## src/rtl/loader_pkg.sv

```systemverilog
// Shared definitions for the boot-time program loader: FSM states and
// stream field widths.
package loader_pkg;

  typedef enum logic [2:0] {
    S_HDR_PC,
    S_HDR_CNT,
    S_PAYLOAD,
    S_WRITE,
    S_CHECK,
    S_RUN,
    S_ERROR
  } loader_state_t;

  localparam int HDR_PC_BYTES  = 4;
  localparam int HDR_CNT_BYTES = 2;
  localparam int WORD_BYTES    = 4;

  // States in which the loader consumes stream bytes.
  function automatic logic accepts_bytes(input loader_state_t s);
    return (s == S_HDR_PC) || (s == S_HDR_CNT) || (s == S_PAYLOAD) || (s == S_CHECK);
  endfunction

endpackage

```

## src/rtl/byte_assembler.sv

```systemverilog
// MSB-first byte-to-word shift register. Used for the start address, the
// word count and every payload word.
module byte_assembler
  import loader_pkg::*;
(
  input  logic        clk,
  input  logic        reset,
  input  logic        load,
  input  logic        clear,
  input  logic [7:0]  data,
  output logic [31:0] word,
  output logic [1:0]  count,
  output logic        word_ready
);

  logic [23:0] shift;

  // NOTE: sequential state uses non-blocking assignments so every register
  // samples its pre-edge value regardless of statement order.
  always_ff @(posedge clk) begin
    if (reset || clear) begin
      shift <= '0;
      count <= '0;
    end else if (load) begin
      shift <= {shift[15:0], data};
      count <= count + 2'd1;
    end
  end

  // The completed word is presented in the same cycle its last byte arrives.
  assign word       = {shift, data};
  assign word_ready = load && (count == 2'(WORD_BYTES - 1));

endmodule

```

## src/rtl/program_loader.sv

```systemverilog
// Receives a program image over a byte stream, writes it to instruction
// memory, verifies an XOR checksum and releases the processor from reset.
module program_loader
  import loader_pkg::*;
#(
  parameter int MAX_WORDS = 64
) (
  input  logic        CLK,
  input  logic        Reset,
  input  logic        rx_valid,
  input  logic [7:0]  rx_data,
  output logic        rx_ready,
  output logic        imem_we,
  output logic [31:0] imem_addr,
  output logic [31:0] imem_wdata,
  output logic [31:0] start_pc,
  output logic        proc_reset_l,
  output logic        done,
  output logic        error
);

  localparam logic [16:0] MaxWordsW = 17'(MAX_WORDS);

  loader_state_t state, next_state;

  logic        xfer;
  logic        asm_load;
  logic        asm_clear;
  logic [31:0] asm_word;
  logic [1:0]  asm_count;
  logic        asm_word_ready;
  logic        hdr_cnt_last;
  logic        count_too_big;
  logic [15:0] words_left;
  logic [31:0] next_addr;
  logic [7:0]  xor_acc;

  assign rx_ready      = accepts_bytes(state);
  assign xfer          = rx_valid && rx_ready;
  assign asm_load      = xfer && (state != S_CHECK);
  assign hdr_cnt_last  = (asm_count == 2'(HDR_CNT_BYTES - 1));
  assign count_too_big = {1'b0, asm_word[15:0]} > MaxWordsW;

  byte_assembler u_asm (
    .clk        (CLK),
    .reset      (Reset),
    .load       (asm_load),
    .clear      (asm_clear),
    .data       (rx_data),
    .word       (asm_word),
    .count      (asm_count),
    .word_ready (asm_word_ready)
  );

  always_ff @(posedge CLK) begin
    if (Reset) state <= S_HDR_PC;
    else       state <= next_state;
  end

  // NOTE: every signal written here gets a default first, so no path through
  // the case statement can infer a latch.
  always_comb begin
    next_state = state;
    asm_clear  = 1'b0;
    unique case (state)
      S_HDR_PC: begin
        if (asm_word_ready)
          next_state = (asm_word[1:0] != 2'b00) ? S_ERROR : S_HDR_CNT;
      end
      S_HDR_CNT: begin
        if (xfer && hdr_cnt_last) begin
          asm_clear = 1'b1;
          if (count_too_big)               next_state = S_ERROR;
          else if (asm_word[15:0] == '0)   next_state = S_CHECK;
          else                             next_state = S_PAYLOAD;
        end
      end
      S_PAYLOAD: begin
        if (asm_word_ready) next_state = S_WRITE;
      end
      S_WRITE: begin
        next_state = (words_left == '0) ? S_CHECK : S_PAYLOAD;
      end
      S_CHECK: begin
        if (xfer) next_state = (rx_data == xor_acc) ? S_RUN : S_ERROR;
      end
      S_RUN, S_ERROR: next_state = state;
      default:        next_state = S_ERROR;
    endcase
  end

  // Status outputs are registered copies of the upcoming state.
  always_ff @(posedge CLK) begin
    if (Reset) begin
      imem_we      <= 1'b0;
      done         <= 1'b0;
      proc_reset_l <= 1'b0;
      error        <= 1'b0;
    end else begin
      imem_we      <= (next_state == S_WRITE);
      done         <= (next_state == S_RUN);
      proc_reset_l <= (next_state == S_RUN);
      error        <= (next_state == S_ERROR);
    end
  end

  // Address/XOR datapath. The checksum byte itself is excluded from the XOR.
  always_ff @(posedge CLK) begin
    if (Reset) begin
      xor_acc    <= '0;
      start_pc   <= '0;
      next_addr  <= '0;
      words_left <= '0;
      imem_addr  <= '0;
      imem_wdata <= '0;
    end else begin
      if (asm_load) xor_acc <= xor_acc ^ rx_data;

      if (state == S_HDR_PC && asm_word_ready) begin
        start_pc  <= asm_word;
        next_addr <= asm_word;
      end

      if (state == S_HDR_CNT && xfer && hdr_cnt_last)
        words_left <= asm_word[15:0];

      // Address arithmetic wraps modulo 2^32 by design.
      if (state == S_PAYLOAD && asm_word_ready) begin
        imem_addr  <= next_addr;
        imem_wdata <= asm_word;
        next_addr  <= next_addr + 32'd4;
        words_left <= words_left - 16'd1;
      end
    end
  end

endmodule

```

## config.mk

```make
export PLATFORM = ihp-sg13g2
export DESIGN_NAME = program_loader
export DESIGN_NICKNAME = d
export VERILOG_FILES = /design/src/rtl/loader_pkg.sv /design/src/rtl/byte_assembler.sv /design/src/rtl/program_loader.sv
export SDC_FILE = /design/constraint.sdc
export NUM_CORES = 1
export LEC_CHECK = 0
export BUFFER_PORTS_ARGS = -buffer_cell sg13g2_buf_2
export CORE_AREA = 20 20 196 199
export CTS_CLUSTER_SIZE = 7
export DETAILED_ROUTE_END_ITERATION = 10
export DIE_AREA = 0 0 216 219
export PLACE_DENSITY = 0.86
export SLEW_MARGIN = 15
export SYNTH_ARGS = -nofsm -noshare
export SYNTH_HDL_FRONTEND = slang
export SYNTH_SLANG_ARGS = --single-unit
```

## constraint.sdc

```tcl
create_clock -name CLK -period 1.85 [get_ports CLK]
set_input_delay 0.185 -clock CLK [delete_from_list [all_inputs] [get_ports CLK]]
set_output_delay 0.185 -clock CLK [all_outputs]
set_load 0.03 [all_outputs]
```

==> reports/qor.csv, run 1 <==
stage,metric,value,unit
floorplanning,I/O pin count,112,
global_routing,grt ovf,0,
synth,"Cell Area, Synth",16830,sq um
timing,Final setup viols,0,
pwr,power density cells,472.4,nW/um^2
cells_and_area,utilization of the core after routing,66.76,%
cells_and_area,register area,9014,sq um
detailed_routing,final wirelength,37480,um
timing,Least-Margin Pin Slew,403.3,ps
setup_path,WS Path Type,flop to flop,
timing,setup tns final,0,ps
synth,Synth Flop Type,dfrbpq_1,
setup_path,crit path launch type,flop,
run_status,status,"finished, violations left",
synth,Synth Register Bits,184,
setup_path,crit path max fanout,8,
placement,detailed placement HPWL,27910,um
clock_tree,H-Tree Depth,5,
floorplanning,Core ar.,30550,sq um
cells_and_area,Multi-input gate area,6621,sq um
timing,RSZ-0062 raised after global routing,false,
timing,fmax,607.0,MHz
timing,Worst Skew,6.746,ps
setup_path,crit path DAT,1880,ps
global_routing,largest net degree at the start of global routing,17,
setup_path,Worst EP required,2080,ps
detailed_routing,via count,8585,
cells_and_area,"most common cell after layout, fill and taps aside",nand2_1,
setup_path,worst path bufs/invs,3,
global_routing,GRT Total Usage,10.47,%
floorplanning,Die W,216,um
detailed_routing,Vias/cell,6.176,
cells_and_area,fraction of layout cells with a size suffix above 1,12.95,%
clock_tree,Worst-path clk slew,30,ps
setup_path,reg2reg start,u_asm.count[0],
clock_tree,CTS tree,done,
clock_tree,CTS Sinks,184,
min_path,Hold WC Path Type,input port to flop,
pwr,Pleak,753.9,nW
pwr,Max VDD drop,8.330,mV
setup_path,critical path startpoint,u_asm.count[0],
clock_tree,CTS Buf Count,49,
clock_tree,Root Driver,buf_8,
floorplanning,Die Span Y,219,um
synth,sequential cell area fraction in the yosys report,53.55,%
detailed_routing,DRT Pass-1 Iters,5,
cells_and_area,most frequent cells in the layout,"nand2_1, dfrbpq_1, tiehi",
clock_tree,post-CTS resize count,0,
floorplanning,FP Rows,46,
timing,max-fanout violation count,1,
global_routing,first-pass GRT wire length,57430,um
placement,gp weighted congestion,0.5465,
setup_path,"most used cell, CP",buf_1,
synth,post-synth top area cell,dfrbpq_1,
placement,PortBufs,111,
detailed_routing,DRC Markers,0,
detailed_routing,"antenna viol nets, final",0,
timing,headroom to the max-slew limit,83.92,%
timing,final period utilization,89.05,%
global_routing,vias in the first global route,8200,
run,Max-Cap Viols,0,
setup_path,worst path cell trace,nand2_1 -> nor3_1 -> buf_2 -> buf_1 -> buf_1 -> nand2b_1 -> a221oi_1,
cells_and_area,nets,1395,
cells_and_area,fill count,1450,
synth,syn avg cell area,15.98,sq um
cells_and_area,P&R area growth vs syn,21.16,%
clock_tree,setup bufs post-CTS,0,
setup_path,Crit. End Element,flop,
synth,yosys warns,1,
min_path,hold wc startpoint,rx_data[2],
synth,Unique masters post-synth,35,
clock_tree,CTS Buffer Depth,3,
floorplanning,tap cell count,0,
global_routing,initial antenna violation count,0,
cells_and_area,# diodes,0,
setup_path,critical path's largest stage delay,300,ps
clock_tree,"Clk Latency, worst-skew pair",380,ps
setup_path,critical path's slowest cell,nor3_1,
run_status,failing checks,max-fanout violations,
setup_path,cell family with most CP delay,buffers and inverters,
timing,final hold vios,0,
detailed_routing,DRT iter0 DRCs,586,
timing,Tmin final,1648,ps
timing,max-slew violation count,0,
floorplanning,area of the die,47300,sq um
synth,area share of the largest cell type after synthesis,53.55,%
synth,Area contributors post-synth,"dfrbpq_1, nand2_1, a21oi_1",
detailed_routing,post-DR wirelength/cell,26.96,um
floorplanning,Initial Utilization,55.10,%
synth,Synth Instances,1053,
==> per-stage QoR <==
step | cell area [sq um] | cells | power [W] | worst slack [ps] | hold slack (ps)
3_3_place_gp | 18830 | 1332 | 0.005806 | 274.7 | 284.5
2_1_floorplan | 18160 | 1236 | 0.005736 | 487.0 | 273.3
5_1_grt | 20390 | 1390 | 0.009868 | 60.26 | 54.89
6_report | 20390 | 1390 | 0.009634 | 202.5 | 73.76
4_1_cts | 20390 | 1390 | 0.009646 | 260.0 | 55.17
3_5_place_dp | 18830 | 1332 | 0.005814 | 222.7 | 290.6
==> worst reg2reg max path, stage by stage (launching register included) <==
cell	delay [ps]
dfrbpq_1	260
nand2_1	170
nor3_1	300
buf_2	220
buf_1	180
buf_1	180
nand2b_1	80
a221oi_1	120
==> Yosys cell counts (all sizes together), types with 16 or more instances <==
cell	instances
a21oi	173
a22oi	21
buf	115
dfrbpq	184
inv	17
nand2	270
nand4	17
nor2	45
nor3	26
nor4	16
o21ai	48
xor2	16
==> where the power goes <==
group | switching, W | internal (W)
sequential | 0.0000522 | 0.00545
clock | 0.00127 | 0.00258
combinational | 0.000201 | 0.0000816
==> kinds of logic (layout without fill, tap and decap cells) <==
kind of cell | count (synthesis) | count (layout) | share of synthesized area [%]
AO/OA/AOI/OAI | 263 | 263 | 15.01
XOR/XNOR | 19 | 19 | 1.639
buffers and inverters | 132 | 286 | 7.072
flip-flops | 184 | 184 | 53.55
multiplexers | 7 | 7 | 0.7761
other | 1 | 184 | 0.04312
AND/OR/NAND/NOR | 447 | 447 | 21.90
==> flip-flops by register name, indices dropped and copies added, names as in the netlist <==
| register | flops |
|---|---|
| done | 1 |
| error | 1 |
| imem_addr | 32 |
| imem_wdata | 32 |
| imem_we | 1 |
| next_addr | 32 |
| start_pc | 32 |
| state | 3 |
| u_asm.count | 2 |
| u_asm.shift | 24 |
| words_left | 16 |
| xor_acc | 8 |
==> per-layer routing <==
layer | vias to the layer above | routed length [um] | global-route usage (%)
Metal1 | 4183 | - | -
Metal2 | 3974 | 19100 | 27.42
Metal3 | 419 | 15920 | 15.56
Metal4 | 9 | 2393 | 0.3570
Metal5 | - | 64 | 0
==> worst paths after layout <==
| kind | end | slack (ps) | depth (start not counted) |
|---|---|---|---|
| worst max-delay path | next_addr[10] | 200 | 7 |
| worst min-delay path | imem_wdata[2] | 70 | 3 |
| worst max register to register | next_addr[10] | 200 | 7 |
| worst min register to register | imem_wdata[26] | 300 | 2 |
==> layout make-up <==
| type | instances | share of cell area [%] |
|---|---|---|
| Timing Repair Buffer | 212 | 8.746 |
| Sequential cell | 184 | 44.20 |
| Multi-Input combinational cell | 736 | 32.46 |
| Clock buffer | 49 | 7.375 |
| Clock inverter | 8 | 0.2135 |
| Inverter | 17 | 0.4537 |
| Tie cell | 184 | 6.548 |
==> repair_timing <==
item	4_1_cts	5_1_grt
setup endpoints to repair	0	0
endpoints found under the hold margin	2	0
hold buffers	1	0
Power figures use the tool's default switching activity.
==> run 2: changes to the inputs <==
--- a/config.mk
+++ b/config.mk
@@ -6,10 +6,10 @@
 export NUM_CORES = 1
 export LEC_CHECK = 0
 export BUFFER_PORTS_ARGS = -buffer_cell sg13g2_buf_2
-export CORE_AREA = 20 20 196 199
+export CORE_AREA = 35 35 211 214
 export CTS_CLUSTER_SIZE = 7
 export DETAILED_ROUTE_END_ITERATION = 10
-export DIE_AREA = 0 0 216 219
+export DIE_AREA = 0 0 246 249
 export PLACE_DENSITY = 0.86
 export SLEW_MARGIN = 15
 export SYNTH_ARGS = -nofsm -noshare
==> constraint.sdc (replaced) <==
create_clock -name CLK -period 1.6 [get_ports CLK]
set_input_delay 0.16 -clock CLK [delete_from_list [all_inputs] [get_ports CLK]]
set_output_delay 0.16 -clock CLK [all_outputs]
set_load 0.03 [all_outputs]
==> run 2 against run 1 <==
Compared with the run above:
- the flow still finishes with violations (max-fanout violations)
- critical path depth did not move
- largest cell class unchanged
- via count fell by 0.17%
- non-clock buffer count rose by 27
- highest routed layer unchanged
- power rose by 16%
- largest power group unchanged
- maximum frequency rose by 9.3%
==> reports/qor.csv, run 2 (synthesis gave the netlist of run 1 again) <==
stage,metric,value,unit,change
setup_path,crit path DAT,1740,ps,-140 ps
cells_and_area,fraction of layout cells with a size suffix above 1,13.20,%,+0.25 points
floorplanning,Initial Utilization,55.10,%,unchanged
timing,headroom to the max-slew limit,85.20,%,+1.3 points
detailed_routing,Metal2 Wirelength,19200,um,+0.56%
pwr,Pint,0.009384,W,+16%
detailed_routing,Vias/cell,6.048,,-2.1%
pwr,NetSw,0.001744,W,+15%
floorplanning,Die W,246,um,+14%
floorplanning,area of the die,61250,sq um,+29%
detailed_routing,DRC Markers,0,,unchanged
setup_path,reg2reg start,state[2],,
floorplanning,I/O pin count,112,,unchanged
timing,Least-Margin Pin Slew,371.2,ps,-32.10 ps
floorplanning,tap cell count,0,,unchanged
clock_tree,post-CTS resize count,0,,unchanged
cells_and_area,most frequent cells in the layout,"nand2_1, dfrbpq_1, tiehi",,
detailed_routing,DRT iter0 DRCs,682,,+16%
pwr,Seq pwr share,57.1,%,about the same
setup_path,worst path cell trace,nand2b_1 -> nor4_1 -> buf_1 -> buf_2 -> buf_2 -> nand2_1 -> a21oi_1,,
timing,Worst Skew,7.806,ps,+1.060 ps
clock_tree,"Clk Latency, worst-skew pair",370,ps,about the same
global_routing,first-pass GRT wire length,58250,um,+1.4%
run,Max-Cap Viols,0,,unchanged
setup_path,WS Path Type,flop to flop,,
cells_and_area,"most common cell after layout, fill and taps aside",nand2_1,,
global_routing,initial antenna violation count,0,,unchanged
pwr,power density cells,539.9,nW/um^2,+14%
timing,Final setup viols,0,,unchanged
floorplanning,Core ar.,30550,sq um,unchanged
placement,PortBufs,111,,unchanged
detailed_routing,DRT Pass-1 Iters,4,,-1
clock_tree,CTS Sinks,184,,unchanged
setup_path,crit path launch type,flop,,
clock_tree,CTS Buf Count,49,,unchanged
global_routing,grt ovf,0,,unchanged
placement,"worst slack, placed",95.52,ps,-127.2 ps
min_path,hold wc startpoint,rx_data[1],,
detailed_routing,"antenna viol nets, final",0,,unchanged
timing,max-fanout violation count,1,,unchanged
timing,Tmin final,1508,ps,-139.8 ps
global_routing,largest net degree at the start of global routing,17,,unchanged
detailed_routing,Metal3 WL post-DR,16400,um,+3.0%
clock_tree,Root Driver,buf_8,,
cells_and_area,# diodes,0,,unchanged
clock_tree,H-Tree Depth,5,,unchanged
clock_tree,CTS Buffer Depth,3,,unchanged
setup_path,Worst EP required,1830,ps,-250 ps
timing,Final WS setup,92.29,ps,-110.2 ps
setup_path,crit path max fanout,8,,unchanged
timing,setup tns final,0,ps,unchanged
detailed_routing,post-DR wirelength/cell,27.12,um,+0.58%
clock_tree,Worst-path clk slew,30,ps,about the same
run_status,failing checks,max-fanout violations,,
cells_and_area,P&R area growth vs syn,22.46,%,
floorplanning,FP Rows,46,,unchanged
global_routing,vias in the first global route,8277,,+0.94%
timing,final hold vios,0,,unchanged
setup_path,critical path's largest stage delay,260,ps,-40 ps
pwr,Pleak,735.7,nW,-2.4%
detailed_routing,Metal4 wire len,2780,um,+16%
setup_path,"most used cell, CP",buf_2,,
placement,gp weighted congestion,0.5413,,-0.95%
timing,max-slew violation count,0,,unchanged
timing,final period utilization,94.23,%,+5.2 points
clock_tree,Post-CTS Hold Buffers,0,,-1
cells_and_area,fill count,1464,,+0.97%
clock_tree,CTS tree,done,,
min_path,Hold WC Path Type,input port to flop,,
setup_path,critical path startpoint,state[2],,
pwr,Comb pwr share,3.1,%,+0.2 points
pwr,Max VDD drop,10.40,mV,+25%
timing,fmax,663.3,MHz,+9.3%
pwr,Clock power frac,39.8,%,about the same
setup_path,Crit. End Element,flop,,
setup_path,critical path's slowest cell,nor4_1,,
detailed_routing,final wirelength,38430,um,+2.5%
floorplanning,Die Span Y,249,um,+14%
detailed_routing,via count,8570,,-0.17%
run_status,status,"finished, violations left",,
placement,detailed placement HPWL,29310,um,+5.0%
pwr,sw frac,15.67,%,-0.11 points
global_routing,GRT Total Usage,8.153,%,-2.3 points
cells_and_area,nets,1422,,+1.9%
==> run 2: routing by layer <==
metal | global-route usage (%) | part of all wire (%)
Metal5 | 0 | 0.11
Metal4 | 0.3294 | 7.2
Metal3 | 12.41 | 43
Metal2 | 20.82 | 50
==> run 2: through the flow <==
| stage | instance area (sq um) | hold WS [ps] | utilization [%] | power [W] | instances |
|---|---|---|---|---|---|
| global placement | 19040 | 284.8 | 62.34 | 0.006723 | 1357 |
| CTS | 20590 | 40.43 | 67.41 | 0.01116 | 1414 |
| finish | 20610 | 60.27 | 67.48 | 0.01113 | 1417 |
| global route | 20610 | 41.31 | 67.48 | 0.01141 | 1417 |
| floorplan | 18160 | 273.3 | - | 0.006632 | 1236 |
| detailed placement | 19040 | 289.7 | 62.34 | 0.006732 | 1357 |
==> run 2: what timing repair did <==
item / in CTS / in global routing
hold endpoints to repair: 0 / 0
endpoints found under the setup margin: 0 / 1
setup buffers: 0 / 3
==> run 2: final cells by class <==
cell class	instances	area [sq um]	area share, %
clock buffers	49	1504	7.297
clock inverters	8	43.55	0.2112
inverters	17	92.53	0.4489
multi-input cells	736	6621	32.12
flip-flops and latches	184	9014	43.73
tie cells	184	1335	6.478
repair buffers	239	2003	9.717
==> run 2: worst paths after layout <==
check             slack [ps]             end  cells past startpoint
hold reg to reg          290  imem_wdata[26]                      2
setup / recovery          90  imem_wdata[23]                      7
hold / removal            60   imem_wdata[1]                      3
setup reg to reg          90  imem_wdata[23]                      7
==> run 2: power groups by stage <==
| stage | sequential, W | clock, W | combinational, W |
|---|---|---|---|
| 2_1_floorplan | 0.00638 | 0 | 0.000252 |
| 3_3_place_gp | 0.00640 | 0 | 0.000319 |
| 3_5_place_dp | 0.00641 | 0 | 0.000327 |
| 4_1_cts | 0.00635 | 0.00448 | 0.000330 |
| 5_1_grt | 0.00635 | 0.00468 | 0.000380 |
| 6_report | 0.00635 | 0.00443 | 0.000343 |
==> run 2: critical path, delay by kind of cell (launching register included) <==
kind / cells / cell delay, ps
AND/OR/NAND/NOR: 3 / 530
AO/OA/AOI/OAI: 1 / 110
buffers and inverters: 3 / 560
flip-flops: 1 / 180
